### config.mk
export PLATFORM = ihp-sg13g2
export DESIGN_NAME = mem_access_stage
export DESIGN_NICKNAME = d
export VERILOG_FILES = /design/src/rtl/mem_access_stage.sv
export SDC_FILE = /design/constraint.sdc
export NUM_CORES = 1
export LEC_CHECK = 0
export BUFFER_PORTS_ARGS = -buffer_cell sg13g2_buf_1
export CAP_MARGIN = 20
export CELL_PAD_IN_SITES_DETAIL_PLACEMENT = 1
export CELL_PAD_IN_SITES_GLOBAL_PLACEMENT = 2
export CORE_MARGIN = 30
export CORE_UTILIZATION = 29
export DETAILED_ROUTE_END_ITERATION = 7
export PLACE_DENSITY_LB_ADDON = 0.1
export SLEW_MARGIN = 40
export SYNTH_ARGS = -nofsm -noshare
export SYNTH_HDL_FRONTEND = slang
export SYNTH_SLANG_ARGS = --single-unit
### constraint.sdc
create_clock -name clk -period 1.13 [get_ports clk]
set_clock_uncertainty 0.1 [all_clocks]
set_input_delay 0.1695 -clock clk [delete_from_list [all_inputs] [get_ports clk]]
set_output_delay 0.1695 -clock clk [all_outputs]
set_load 0.02 [all_outputs]
### src/rtl/mem_access_stage.sv
// ---------------------------------------------------------------------------
// mem_access_stage
//
// Memory-access stage of the CPU pipeline. Takes the ALU result as a byte
// address and runs a single load or store on a single-outstanding req/ack
// data bus. Handles byte, halfword and word sizing, lane replication for
// stores, and lane extraction with sign/zero extension for loads. It holds
// the upstream stages with `stall` while a transfer is in flight.
//
// Optional feature macro: MEM_TIMEOUT_EN
//   When defined, a cycle counter bounds the bus wait to TIMEOUT_CYCLES.
//   When the counter expires the transfer is abandoned and `bus_err` pulses.
//   When undefined, ACCESS waits for `bus_ack` indefinitely and `bus_err`
//   is tied to 0.
//
// Parameters
//   TIMEOUT_CYCLES  bus wait limit (1..255); used only with MEM_TIMEOUT_EN
//
// Ports
//   clk            sole clock, rising edge
//   rst            synchronous active-high reset
//   memread        load instruction in stage
//   memwrite       store instruction in stage (wins over memread)
//   mem_size       00 byte, 01 half, 10/11 word
//   mem_unsigned   1 = zero-extend loads, 0 = sign-extend
//   alu_result     byte address
//   store_data     store operand
//   stall          hold upstream stages, inputs must stay stable
//   misaligned     one-cycle pulse, misaligned access dropped
//   bus_err        one-cycle pulse, bus timeout
//   mem_read_data  extended load result (registered)
//   bus_req        transfer request (registered)
//   bus_we         1 = write
//   bus_addr       word-aligned address
//   bus_be         byte enables (0 for loads)
//   bus_wdata      lane-replicated write data (0 for loads)
//   bus_ack        slave completion, one cycle per transfer
//   bus_rdata      read data, valid with bus_ack
// ---------------------------------------------------------------------------
module mem_access_stage #(
  parameter int unsigned TIMEOUT_CYCLES = 16
) (
  input  logic        clk,
  input  logic        rst,
  input  logic        memread,
  input  logic        memwrite,
  input  logic [1:0]  mem_size,
  input  logic        mem_unsigned,
  input  logic [31:0] alu_result,
  input  logic [31:0] store_data,
  output logic        stall,
  output logic        misaligned,
  output logic        bus_err,
  output logic [31:0] mem_read_data,
  output logic        bus_req,
  output logic        bus_we,
  output logic [31:0] bus_addr,
  output logic [3:0]  bus_be,
  output logic [31:0] bus_wdata,
  input  logic        bus_ack,
  input  logic [31:0] bus_rdata
);

  typedef enum logic [1:0] {
    ST_IDLE   = 2'd0,
    ST_ACCESS = 2'd1,
    ST_DONE   = 2'd2
  } state_t;

  state_t      state_q;

  // Access attributes latched when the transfer is launched, so the load
  // extraction does not depend on the (stalled) inputs during ACCESS.
  logic [1:0]  size_q;
  logic        unsigned_q;
  logic [1:0]  addr_lo_q;
  logic        is_load_q;

  logic        misaligned_q;
  logic [31:0] mem_read_data_q;
  logic        bus_req_q;
  logic        bus_we_q;
  logic [31:0] bus_addr_q;
  logic [3:0]  bus_be_q;
  logic [31:0] bus_wdata_q;

  // Combinational next values for the bus lanes and the load result.
  logic        mem_op;
  logic        addr_aligned;
  logic [3:0]  be_d;
  logic [31:0] wdata_d;
  logic [31:0] load_data_d;
  logic [7:0]  rd_byte [4];
  logic [7:0]  sel_byte;
  logic [15:0] sel_half;

`ifdef MEM_TIMEOUT_EN
  localparam logic [7:0] TIMEOUT_LAST = 8'(TIMEOUT_CYCLES - 1);
  logic [7:0]  timeout_cnt_q;
  logic        bus_err_q;
`endif

  assign mem_op = memread | memwrite;

  // Bytes are always aligned; halves need addr[0]=0; words (and size 11)
  // need addr[1:0]=0.
  always_comb begin
    addr_aligned = 1'b1;
    case (mem_size)
      2'b00:   addr_aligned = 1'b1;
      2'b01:   addr_aligned = ~alu_result[0];
      default: addr_aligned = (alu_result[1:0] == 2'b00);
    endcase
  end

  assign stall = ((state_q == ST_IDLE) & mem_op & addr_aligned) |
                 (state_q == ST_ACCESS);

  // Store lane placement: replicate the operand across every lane and let
  // the byte enables pick the active one(s).
  always_comb begin
    be_d    = 4'b1111;
    wdata_d = store_data;
    case (mem_size)
      2'b00: begin
        be_d    = 4'b0001 << alu_result[1:0];
        wdata_d = {4{store_data[7:0]}};
      end
      2'b01: begin
        be_d    = alu_result[1] ? 4'b1100 : 4'b0011;
        wdata_d = {2{store_data[15:0]}};
      end
      default: begin
        be_d    = 4'b1111;
        wdata_d = store_data;
      end
    endcase
  end

  // Split the read bus into byte lanes for the extraction mux.
  genvar gi;
  generate
    for (gi = 0; gi < 4; gi++) begin : g_rd_lane
      assign rd_byte[gi] = bus_rdata[8*gi +: 8];
    end
  endgenerate

  always_comb begin
    sel_byte    = rd_byte[addr_lo_q];
    sel_half    = addr_lo_q[1] ? bus_rdata[31:16] : bus_rdata[15:0];
    load_data_d = bus_rdata;
    case (size_q)
      2'b00:   load_data_d = unsigned_q ? {24'h000000, sel_byte}
                                        : {{24{sel_byte[7]}}, sel_byte};
      2'b01:   load_data_d = unsigned_q ? {16'h0000, sel_half}
                                        : {{16{sel_half[15]}}, sel_half};
      default: load_data_d = bus_rdata;
    endcase
  end

  always_ff @(posedge clk) begin
    if (rst) begin
      state_q         <= ST_IDLE;
      size_q          <= 2'b00;
      unsigned_q      <= 1'b0;
      addr_lo_q       <= 2'b00;
      is_load_q       <= 1'b0;
      misaligned_q    <= 1'b0;
      mem_read_data_q <= 32'h0;
      bus_req_q       <= 1'b0;
      bus_we_q        <= 1'b0;
      bus_addr_q      <= 32'h0;
      bus_be_q        <= 4'h0;
      bus_wdata_q     <= 32'h0;
`ifdef MEM_TIMEOUT_EN
      timeout_cnt_q   <= 8'h0;
      bus_err_q       <= 1'b0;
`endif
    end else begin
      misaligned_q <= 1'b0;
`ifdef MEM_TIMEOUT_EN
      bus_err_q    <= 1'b0;
`endif
      case (state_q)
        ST_IDLE: begin
          if (mem_op) begin
            if (addr_aligned) begin
              size_q      <= mem_size;
              unsigned_q  <= mem_unsigned;
              addr_lo_q   <= alu_result[1:0];
              is_load_q   <= ~memwrite;
              bus_req_q   <= 1'b1;
              bus_we_q    <= memwrite;
              bus_addr_q  <= {alu_result[31:2], 2'b00};
              bus_be_q    <= memwrite ? be_d : 4'h0;
              bus_wdata_q <= memwrite ? wdata_d : 32'h0;
`ifdef MEM_TIMEOUT_EN
              timeout_cnt_q <= 8'h0;
`endif
              state_q     <= ST_ACCESS;
            end else begin
              // Dropped without a bus cycle; a load returns 0.
              misaligned_q <= 1'b1;
              if (!memwrite) begin
                mem_read_data_q <= 32'h0;
              end
            end
          end
        end

        ST_ACCESS: begin
          if (bus_ack) begin
            if (is_load_q) begin
              mem_read_data_q <= load_data_d;
            end
            bus_req_q   <= 1'b0;
            bus_we_q    <= 1'b0;
            bus_addr_q  <= 32'h0;
            bus_be_q    <= 4'h0;
            bus_wdata_q <= 32'h0;
            state_q     <= ST_DONE;
          end
`ifdef MEM_TIMEOUT_EN
          else if (timeout_cnt_q == TIMEOUT_LAST) begin
            // This was the last allowed wait cycle: abandon the transfer.
            bus_err_q <= 1'b1;
            if (is_load_q) begin
              mem_read_data_q <= 32'h0;
            end
            bus_req_q   <= 1'b0;
            bus_we_q    <= 1'b0;
            bus_addr_q  <= 32'h0;
            bus_be_q    <= 4'h0;
            bus_wdata_q <= 32'h0;
            state_q     <= ST_DONE;
          end else begin
            timeout_cnt_q <= timeout_cnt_q + 8'd1;
          end
`endif
        end

        // One cycle for the pipeline to advance past this instruction;
        // its memory inputs are still present and must not relaunch.
        ST_DONE: begin
          state_q <= ST_IDLE;
        end

        default: begin
          state_q <= ST_IDLE;
        end
      endcase
    end
  end

  assign misaligned    = misaligned_q;
  assign mem_read_data = mem_read_data_q;
  assign bus_req       = bus_req_q;
  assign bus_we        = bus_we_q;
  assign bus_addr      = bus_addr_q;
  assign bus_be        = bus_be_q;
  assign bus_wdata     = bus_wdata_q;

`ifdef MEM_TIMEOUT_EN
  assign bus_err = bus_err_q;
`else
  assign bus_err = 1'b0;
`endif

endmodule
==> impl_metrics.toml, run 1 <==
[run_status]
status = "finished with violations"
violations = "fanout limit, setup timing"

[synth]
synth.most_common_cell = "dfrbpq_1"
syn_avg_cell_area_sq_um = 17.1
synth_top_area_share_pct = 56.4
synth_cells = 553
synth_cell_types = 29
ys_ff_latch = 109
synth-main-ff-cell = "dfrbpq_1"
synth_commonest_cells = "dfrbpq_1, a22oi_1, inv_1, a21oi_1, nand2_1"
yosysWarningCount = 1
yosysTopAreaCell = "dfrbpq_1"
ys_top_cells_by_area = "dfrbpq_1, a22oi_1, a21oi_1"
ys_seq_area_share_pct = 56.4
netlist_area_sq_mm = 0.00947

[cells_and_area]
antennaDiodeCount = 0
syn_to_final_growth_pct = 58.3
drive_gt1_share_pct = 13.8
n_fill_cell = 2253
seqCellArea_sq_mm = 0.00534
multi_input_area_sq_mm = 0.00350
final_area_sq_mm = 0.0150
fin_nets = 1134
fin_cells = 1031

[setup_path]
crit_path_end_kind = "output pin"
worstPathArrival_ns = 1.03
critPathMaxStageDelay_ns = 0.19
slowest_stage = "dfrbpq_2"
reg2reg_from = "state_q[1]"
path_delay_family = "buffers and inverters"
path_max_fanout = 3
required_ns = 0.86
setup.worst_path.class = "register to output pin"
r2r_slack_ns = -0.16
rr_endpoint = "bus_addr[15]"
reg2reg_depth = 11
cp-start-kind = "register"
cp_num_buf_inv = 3
worstPathCellList = "nor2_2, buf_2, nand4_1, buf_1, nand2_2, buf_8"

[global_route]
grt_max_degree = 17
overflow = 0
grt_pass1_wl_um = 44600
antenna_found_initial = 0
grt_util_all_layers_pct = 6.93
grt_pass1_vias = 5948

[power_and_ir_drop]
p_clk_share_pct = 32.1
pwr-share-seq_pct = 54.4
ir_drop_uv = 9020
internal_power_uw = 8240
swShare_pct = 18.7
finalPower_uw = 10100
leakage_uw = 1.07
power_density_mw_per_mm2 = 676
combPwrFrac_pct = 13.6
p_switching_uw = 1900

[sta]
slew_viol_final = 0
hold_viol = 0
final.setup.tns_ns = -9.21
setup_ws_ns = -0.168
rsz0062_at_grt = "true"
post-route-period-util_pct = 115
max_slew_margin_pct = 89.7
drv_fanout = 1
tightest_slew_ns = 0.257
setup_violations = 101
fin_crit_ns = 1.30
max_freq_mhz = 770
hold_ws_ns = 0.0222

[cts]
clockBufferDepth = 2
clk_latency_ns = 0.30
clk_pin_slew_ns = 0.03
root_buffer = "buf_8"
cts_tree = "done"
cts_buffers = 17
clock-sinks = 109
htree_num_levels = 4

[floorplan]
die_y_um = 241
die_w_um = 241
tap_cells = 0
fp.coreArea_sq_mm = 0.0321
io_pins = 209
core.rowCount = 47
start_util_pct = 29.5
die_area_sq_mm = 0.0579

[drt]
firstDrtPassIters = 4
wl_metal3_um = 13300
num_vias = 5262
drt-metal2-wl_um = 16800
wirelength_um = 30400
drtIter0Drc = 234
wl_per_cell_um = 29.5
antenna_left = 0
vias_per_cell = 5.10
remaining_drc_errors = 0
metal4_wirelength_um = 300

[placement]
portBuffers = 205
dpl.hpwl_um = 25200
place_congestion = 0.574
dpl_cell_area_sq_mm = 0.0126
dpl.cell_count = 938

[hold_path]
whs_endpoint = "mem_read_data[19]"
worstHoldStart = "bus_rdata[19]"
hold_path_depth = 3
hold_class = "input port to register"

[flow_run]
drv_cap = 0
-- state kept, by name, indices dropped and copies added, names as in the netlist, 2 cells and up --
| name | flops |
|---|---|
| addr_lo_q | 2 |
| bus_addr | 30 |
| bus_be | 4 |
| bus_wdata | 32 |
| mem_read_data | 32 |
| size_q | 2 |
| state_q | 2 |
-- cell type report --
class	instances	share of cell area, %
inverter	70	2.55
tie	112	5.42
clock buffer	17	5.00
timing repair buffer	393	27.9
clock inverter	3	0.109
sequential	109	35.6
multi-input combinational	327	23.4
-- repair_timing --
action / in CTS / in global routing
setup endpoints to repair: 106 / 107
hold buffers: 47 / 0
setup buffers: 19 / 13
hold endpoints to repair: 47 / 0
pin swaps: 40 / 30
gates resized for setup: 30 / 72
-- metrics by stage --
stage                     utilization (%)  setup slack (ns)
after floorplan                         -           -0.0358
after global placement               39.4            -0.314
after detailed placement             39.4            -0.317
after CTS                            45.2            -0.201
after global routing                 46.7            -0.266
final                                46.7            -0.168
-- cells by family (layout without fill, tap and decap cells) --
kind of cell	Yosys count	after routing	share of synthesized area, %
compound gates	190	190	20.4
buf+inv	115	483	8.80
flops	109	109	56.4
mux	18	18	3.87
other cells	2	112	0.153
simple gates	119	119	10.4
-- power by group through the flow --
stage / logic, uW / registers (uW) / clock network [uW]
CTS: 1290 / 5510 / 3360
global placement: 1080 / 5560 / 0
global route: 1500 / 5520 / 3490
finish: 1370 / 5510 / 3250
floorplan: 522 / 5630 / 0
detailed placement: 1110 / 5560 / 0
-- placed cells by master, fill, tap and decap left out, types with 19 or more instances in the layout --
cell type	Yosys	layout
dfrbpq_1	109	107
inv_1	70	72
a21oi_1	59	46
a22oi_1	70	70
dlygate4sd3_1	0	47
buf_8	3	34
nand2_2	0	33
buf_1	27	277
o21ai_1	40	40
nor2b_1	19	19
buf_2	6	21
tiehi	1	109
buf_16	0	23
-- per-layer routing --
metal	up-vias	track usage (%)	share of wire (%)
Metal2	2389	17.3	55
Metal1	2831	-	-
Metal4	2	0.135	0.99
Metal3	40	10.9	44
Metal5	-	0	0.0099
-- how the worst max path moves through the flow --
stage | from | to | slack (ns) | cells after the start
after floorplan | alu_result[1] | bus_wdata[0] | -0.04 | 6
after global placement | alu_result[0] | mem_read_data[15] | -0.31 | 8
after detailed placement | alu_result[0] | bus_addr[17] | -0.32 | 10
after CTS | state_q[0] | stall | -0.20 | 6
after global routing | state_q[1] | stall | -0.27 | 6
final | state_q[1] | stall | -0.17 | 6
-- worst reg2reg max path, stage delays in order (launching register included) --
cell and delay (ns):
dfrbpq_2 0.19, nor2_2 0.09, buf_1 0.09, nand3_1 0.08
buf_4 0.11, buf_1 0.07, nor2b_1 0.06, buf_2 0.11
buf_8 0.10, buf_16 0.08, a22oi_1 0.06, inv_1 0.04
(Power assumes the default switching activity.)
==> inputs of run 2 (changes only) <==
--- a/config.mk
+++ b/config.mk
@@ -10,8 +10,9 @@
 export CELL_PAD_IN_SITES_DETAIL_PLACEMENT = 1
 export CELL_PAD_IN_SITES_GLOBAL_PLACEMENT = 2
 export CORE_MARGIN = 30
-export CORE_UTILIZATION = 29
+export CORE_UTILIZATION = 34
 export DETAILED_ROUTE_END_ITERATION = 7
+export GPL_ROUTABILITY_DRIVEN = 1
 export PLACE_DENSITY_LB_ADDON = 0.1
 export SLEW_MARGIN = 40
 export SYNTH_ARGS = -nofsm -noshare
==> constraint.sdc (replaced) <==
create_clock -name clk -period 1.5 [get_ports clk]
set_clock_uncertainty 0.1 [all_clocks]
set_input_delay 0.225 -clock clk [delete_from_list [all_inputs] [get_ports clk]]
set_output_delay 0.225 -clock clk [all_outputs]
set_load 0.02 [all_outputs]
==> run 2 against run 1 <==
Effect of this change: sequential share of layout area up 4.7 points; sequential power down 25%; first-iteration DRC count down 22%; the run ends with fanout limit unresolved; critical path type is now register to register.
==> impl_metrics.toml, run 2 (same netlist as run 1, synthesis figures left out) <==
[cells_and_area]
antennaDiodeCount = 0
multi_input_area_sq_mm = 0.00329
syn_to_final_growth_pct = 39.8
final_cell_mix = "buf_1, dfrbpq_1, tiehi, inv_1, a22oi_1"
drive_gt1_share_pct = 5.01
final_common_cell = "buf_1"
fin_nets = 1041
final_area_sq_mm = 0.0132
seqCellArea_sq_mm = 0.00534
n_fill_cell = 1939

[global_route]
grt_max_degree = 17
overflow = 0
use_metal2_pct = 19.0
use_metal4_pct = 0.170
grt_pass1_wl_um = 42700
top_usage_layer = "Metal2"
grt_pass1_vias = 5482
antenna_found_initial = 0
metal3_usage_pct = 11.8
grt_util_all_layers_pct = 7.56

[sta]
fin_crit_ns = 1.36
hold_viol = 0
setup_ws_ns = 0.137
max_freq_mhz = 733
setup_violations = 0
drv_fanout = 1
slew_viol_final = 0
max_slew_margin_pct = 87.6
post-route-period-util_pct = 90.9
hold_ws_ns = 0.0321
tightest_slew_ns = 0.311
rsz0062_at_grt = "false"

[setup_path]
path_max_fanout = 8
r2r_slack_ns = 0.14
reg2reg_from = "state_q[1]"
crit_path_end_kind = "register"
required_ns = 1.58
reg2reg_depth = 7
rr_endpoint = "mem_read_data[13]"
worstPathArrival_ns = 1.45
cp-start-kind = "register"
setup.worst_path.class = "register to register"

[hold_path]
whs_endpoint = "bus_addr[12]"
hold_path_depth = 3
hold_class = "input port to register"
worstHoldStart = "alu_result[12]"

[floorplan]
die_w_um = 227
fp.coreArea_sq_mm = 0.0277
die_y_um = 227
io_pins = 209
core.rowCount = 44
die_area_sq_mm = 0.0515
start_util_pct = 34.2
tap_cells = 0

[power_and_ir_drop]
leakage_uw = 0.891
ir_drop_uv = 8150
swShare_pct = 18.5
p_clk_share_pct = 33.0
power_density_mw_per_mm2 = 558
p_switching_uw = 1360
combPwrFrac_pct = 10.8
internal_power_uw = 6030
pwr-share-seq_pct = 56.2

[drt]
num_vias = 4978
drtIter0Drc = 182
vias_per_cell = 5.31
remaining_drc_errors = 0
wirelength_um = 29100
wl_per_cell_um = 31.0
firstDrtPassIters = 4
antenna_left = 0

[placement]
dpl_cell_area_sq_mm = 0.0120
place_congestion = 0.591
portBuffers = 205
pre_cts_ws_ns = -0.0691
dpl.hpwl_um = 24200

[cts]
cts_tree = "done"
clock-sinks = 109
clk_latency_ns = 0.30
clk_pin_slew_ns = 0.03
cts_buffers = 17
clockBufferDepth = 2
root_buffer = "buf_8"
htree_num_levels = 4

[flow_run]
drv_cap = 0

[run_status]
status = "finished with violations"
violations = "fanout limit"
==> run 2: cell types whose count changed in the layout (fill, tap and decap cells not counted), moves of 3 or more <==
cell | before | now
a21oi_1 | 46 | 59
a21oi_2 | 13 | 0
buf_1 | 277 | 244
buf_16 | 23 | 16
buf_2 | 21 | 14
buf_4 | 8 | 3
buf_8 | 34 | 11
dlygate4sd3_1 | 47 | 29
nand2_1 | 18 | 51
nand2_2 | 33 | 0
nor2_1 | 13 | 16
nor2_2 | 4 | 1
==> run 2: layout make-up <==
cell class | instances | area share, %
clock buffers | 17 | 5.66
multi-input cells | 327 | 24.9
tie cells | 112 | 6.14
flip-flops and latches | 109 | 40.3
inverters | 70 | 2.88
repair buffers | 300 | 20.0
clock inverters | 3 | 0.123
==> run 2: how the worst max path moves through the flow <==
| stage | startpoint | to | slack (ns) | depth (start not counted) |
|---|---|---|---|---|
| after floorplan | mem_size[1] | bus_addr[10] | 0.23 | 9 |
| after global placement | mem_size[0] | bus_addr[3] | 0.01 | 8 |
| after detailed placement | alu_result[0] | bus_addr[9] | -0.07 | 8 |
| after CTS | state_q[0] | stall | 0.1 | 4 |
| after global routing | state_q[1] | mem_read_data[2] | 0.006 | 8 |
| final | state_q[1] | mem_read_data[13] | 0.14 | 7 |
==> run 2: critical path: stages, from the launching register on <==
cell and delay [ns]:
dfrbpq_1 0.20, nand2b_1 0.14, nor2_1 0.21, a221oi_1 0.16, buf_4 0.13, buf_1 0.10
buf_8 0.09, a21o_1 0.11
==> run 2: per-stage QoR <==
stage                     power, uW  TNS, ns  instances  utilization, %
after floorplan                4610        0        663               -
final                          7390        0        938            47.8
after CTS                      7460        0        938            47.8
after detailed placement       4940   -0.715        888            43.3
after global placement         4920        0        888            43.3
after global routing           7660        0        938            47.8
==> run 2: what timing repair did <==
item	CTS	global route
endpoints found under the hold margin	29	0
hold buffers	29	0
pin swaps	1	1
resized for setup	0	2
endpoints found under the setup margin	1	9
setup buffers	1	0
==> run 2: power by group through the flow <==
| stage | clock (uW) | combinational [uW] | sequential (uW) |
|---|---|---|---|
| finish | 2440 | 796 | 4160 |
| global route | 2610 | 885 | 4170 |
| CTS | 2510 | 795 | 4160 |
| detailed placement | 0 | 744 | 4190 |
| global placement | 0 | 733 | 4190 |
| floorplan | 0 | 369 | 4240 |
==> run 2: per-layer routing <==
layer   up-vias  wire length (um)
Metal5        -                 0
Metal4        0               497
Metal3       62             12900
Metal2     2272             15700
Metal1     2644                 -
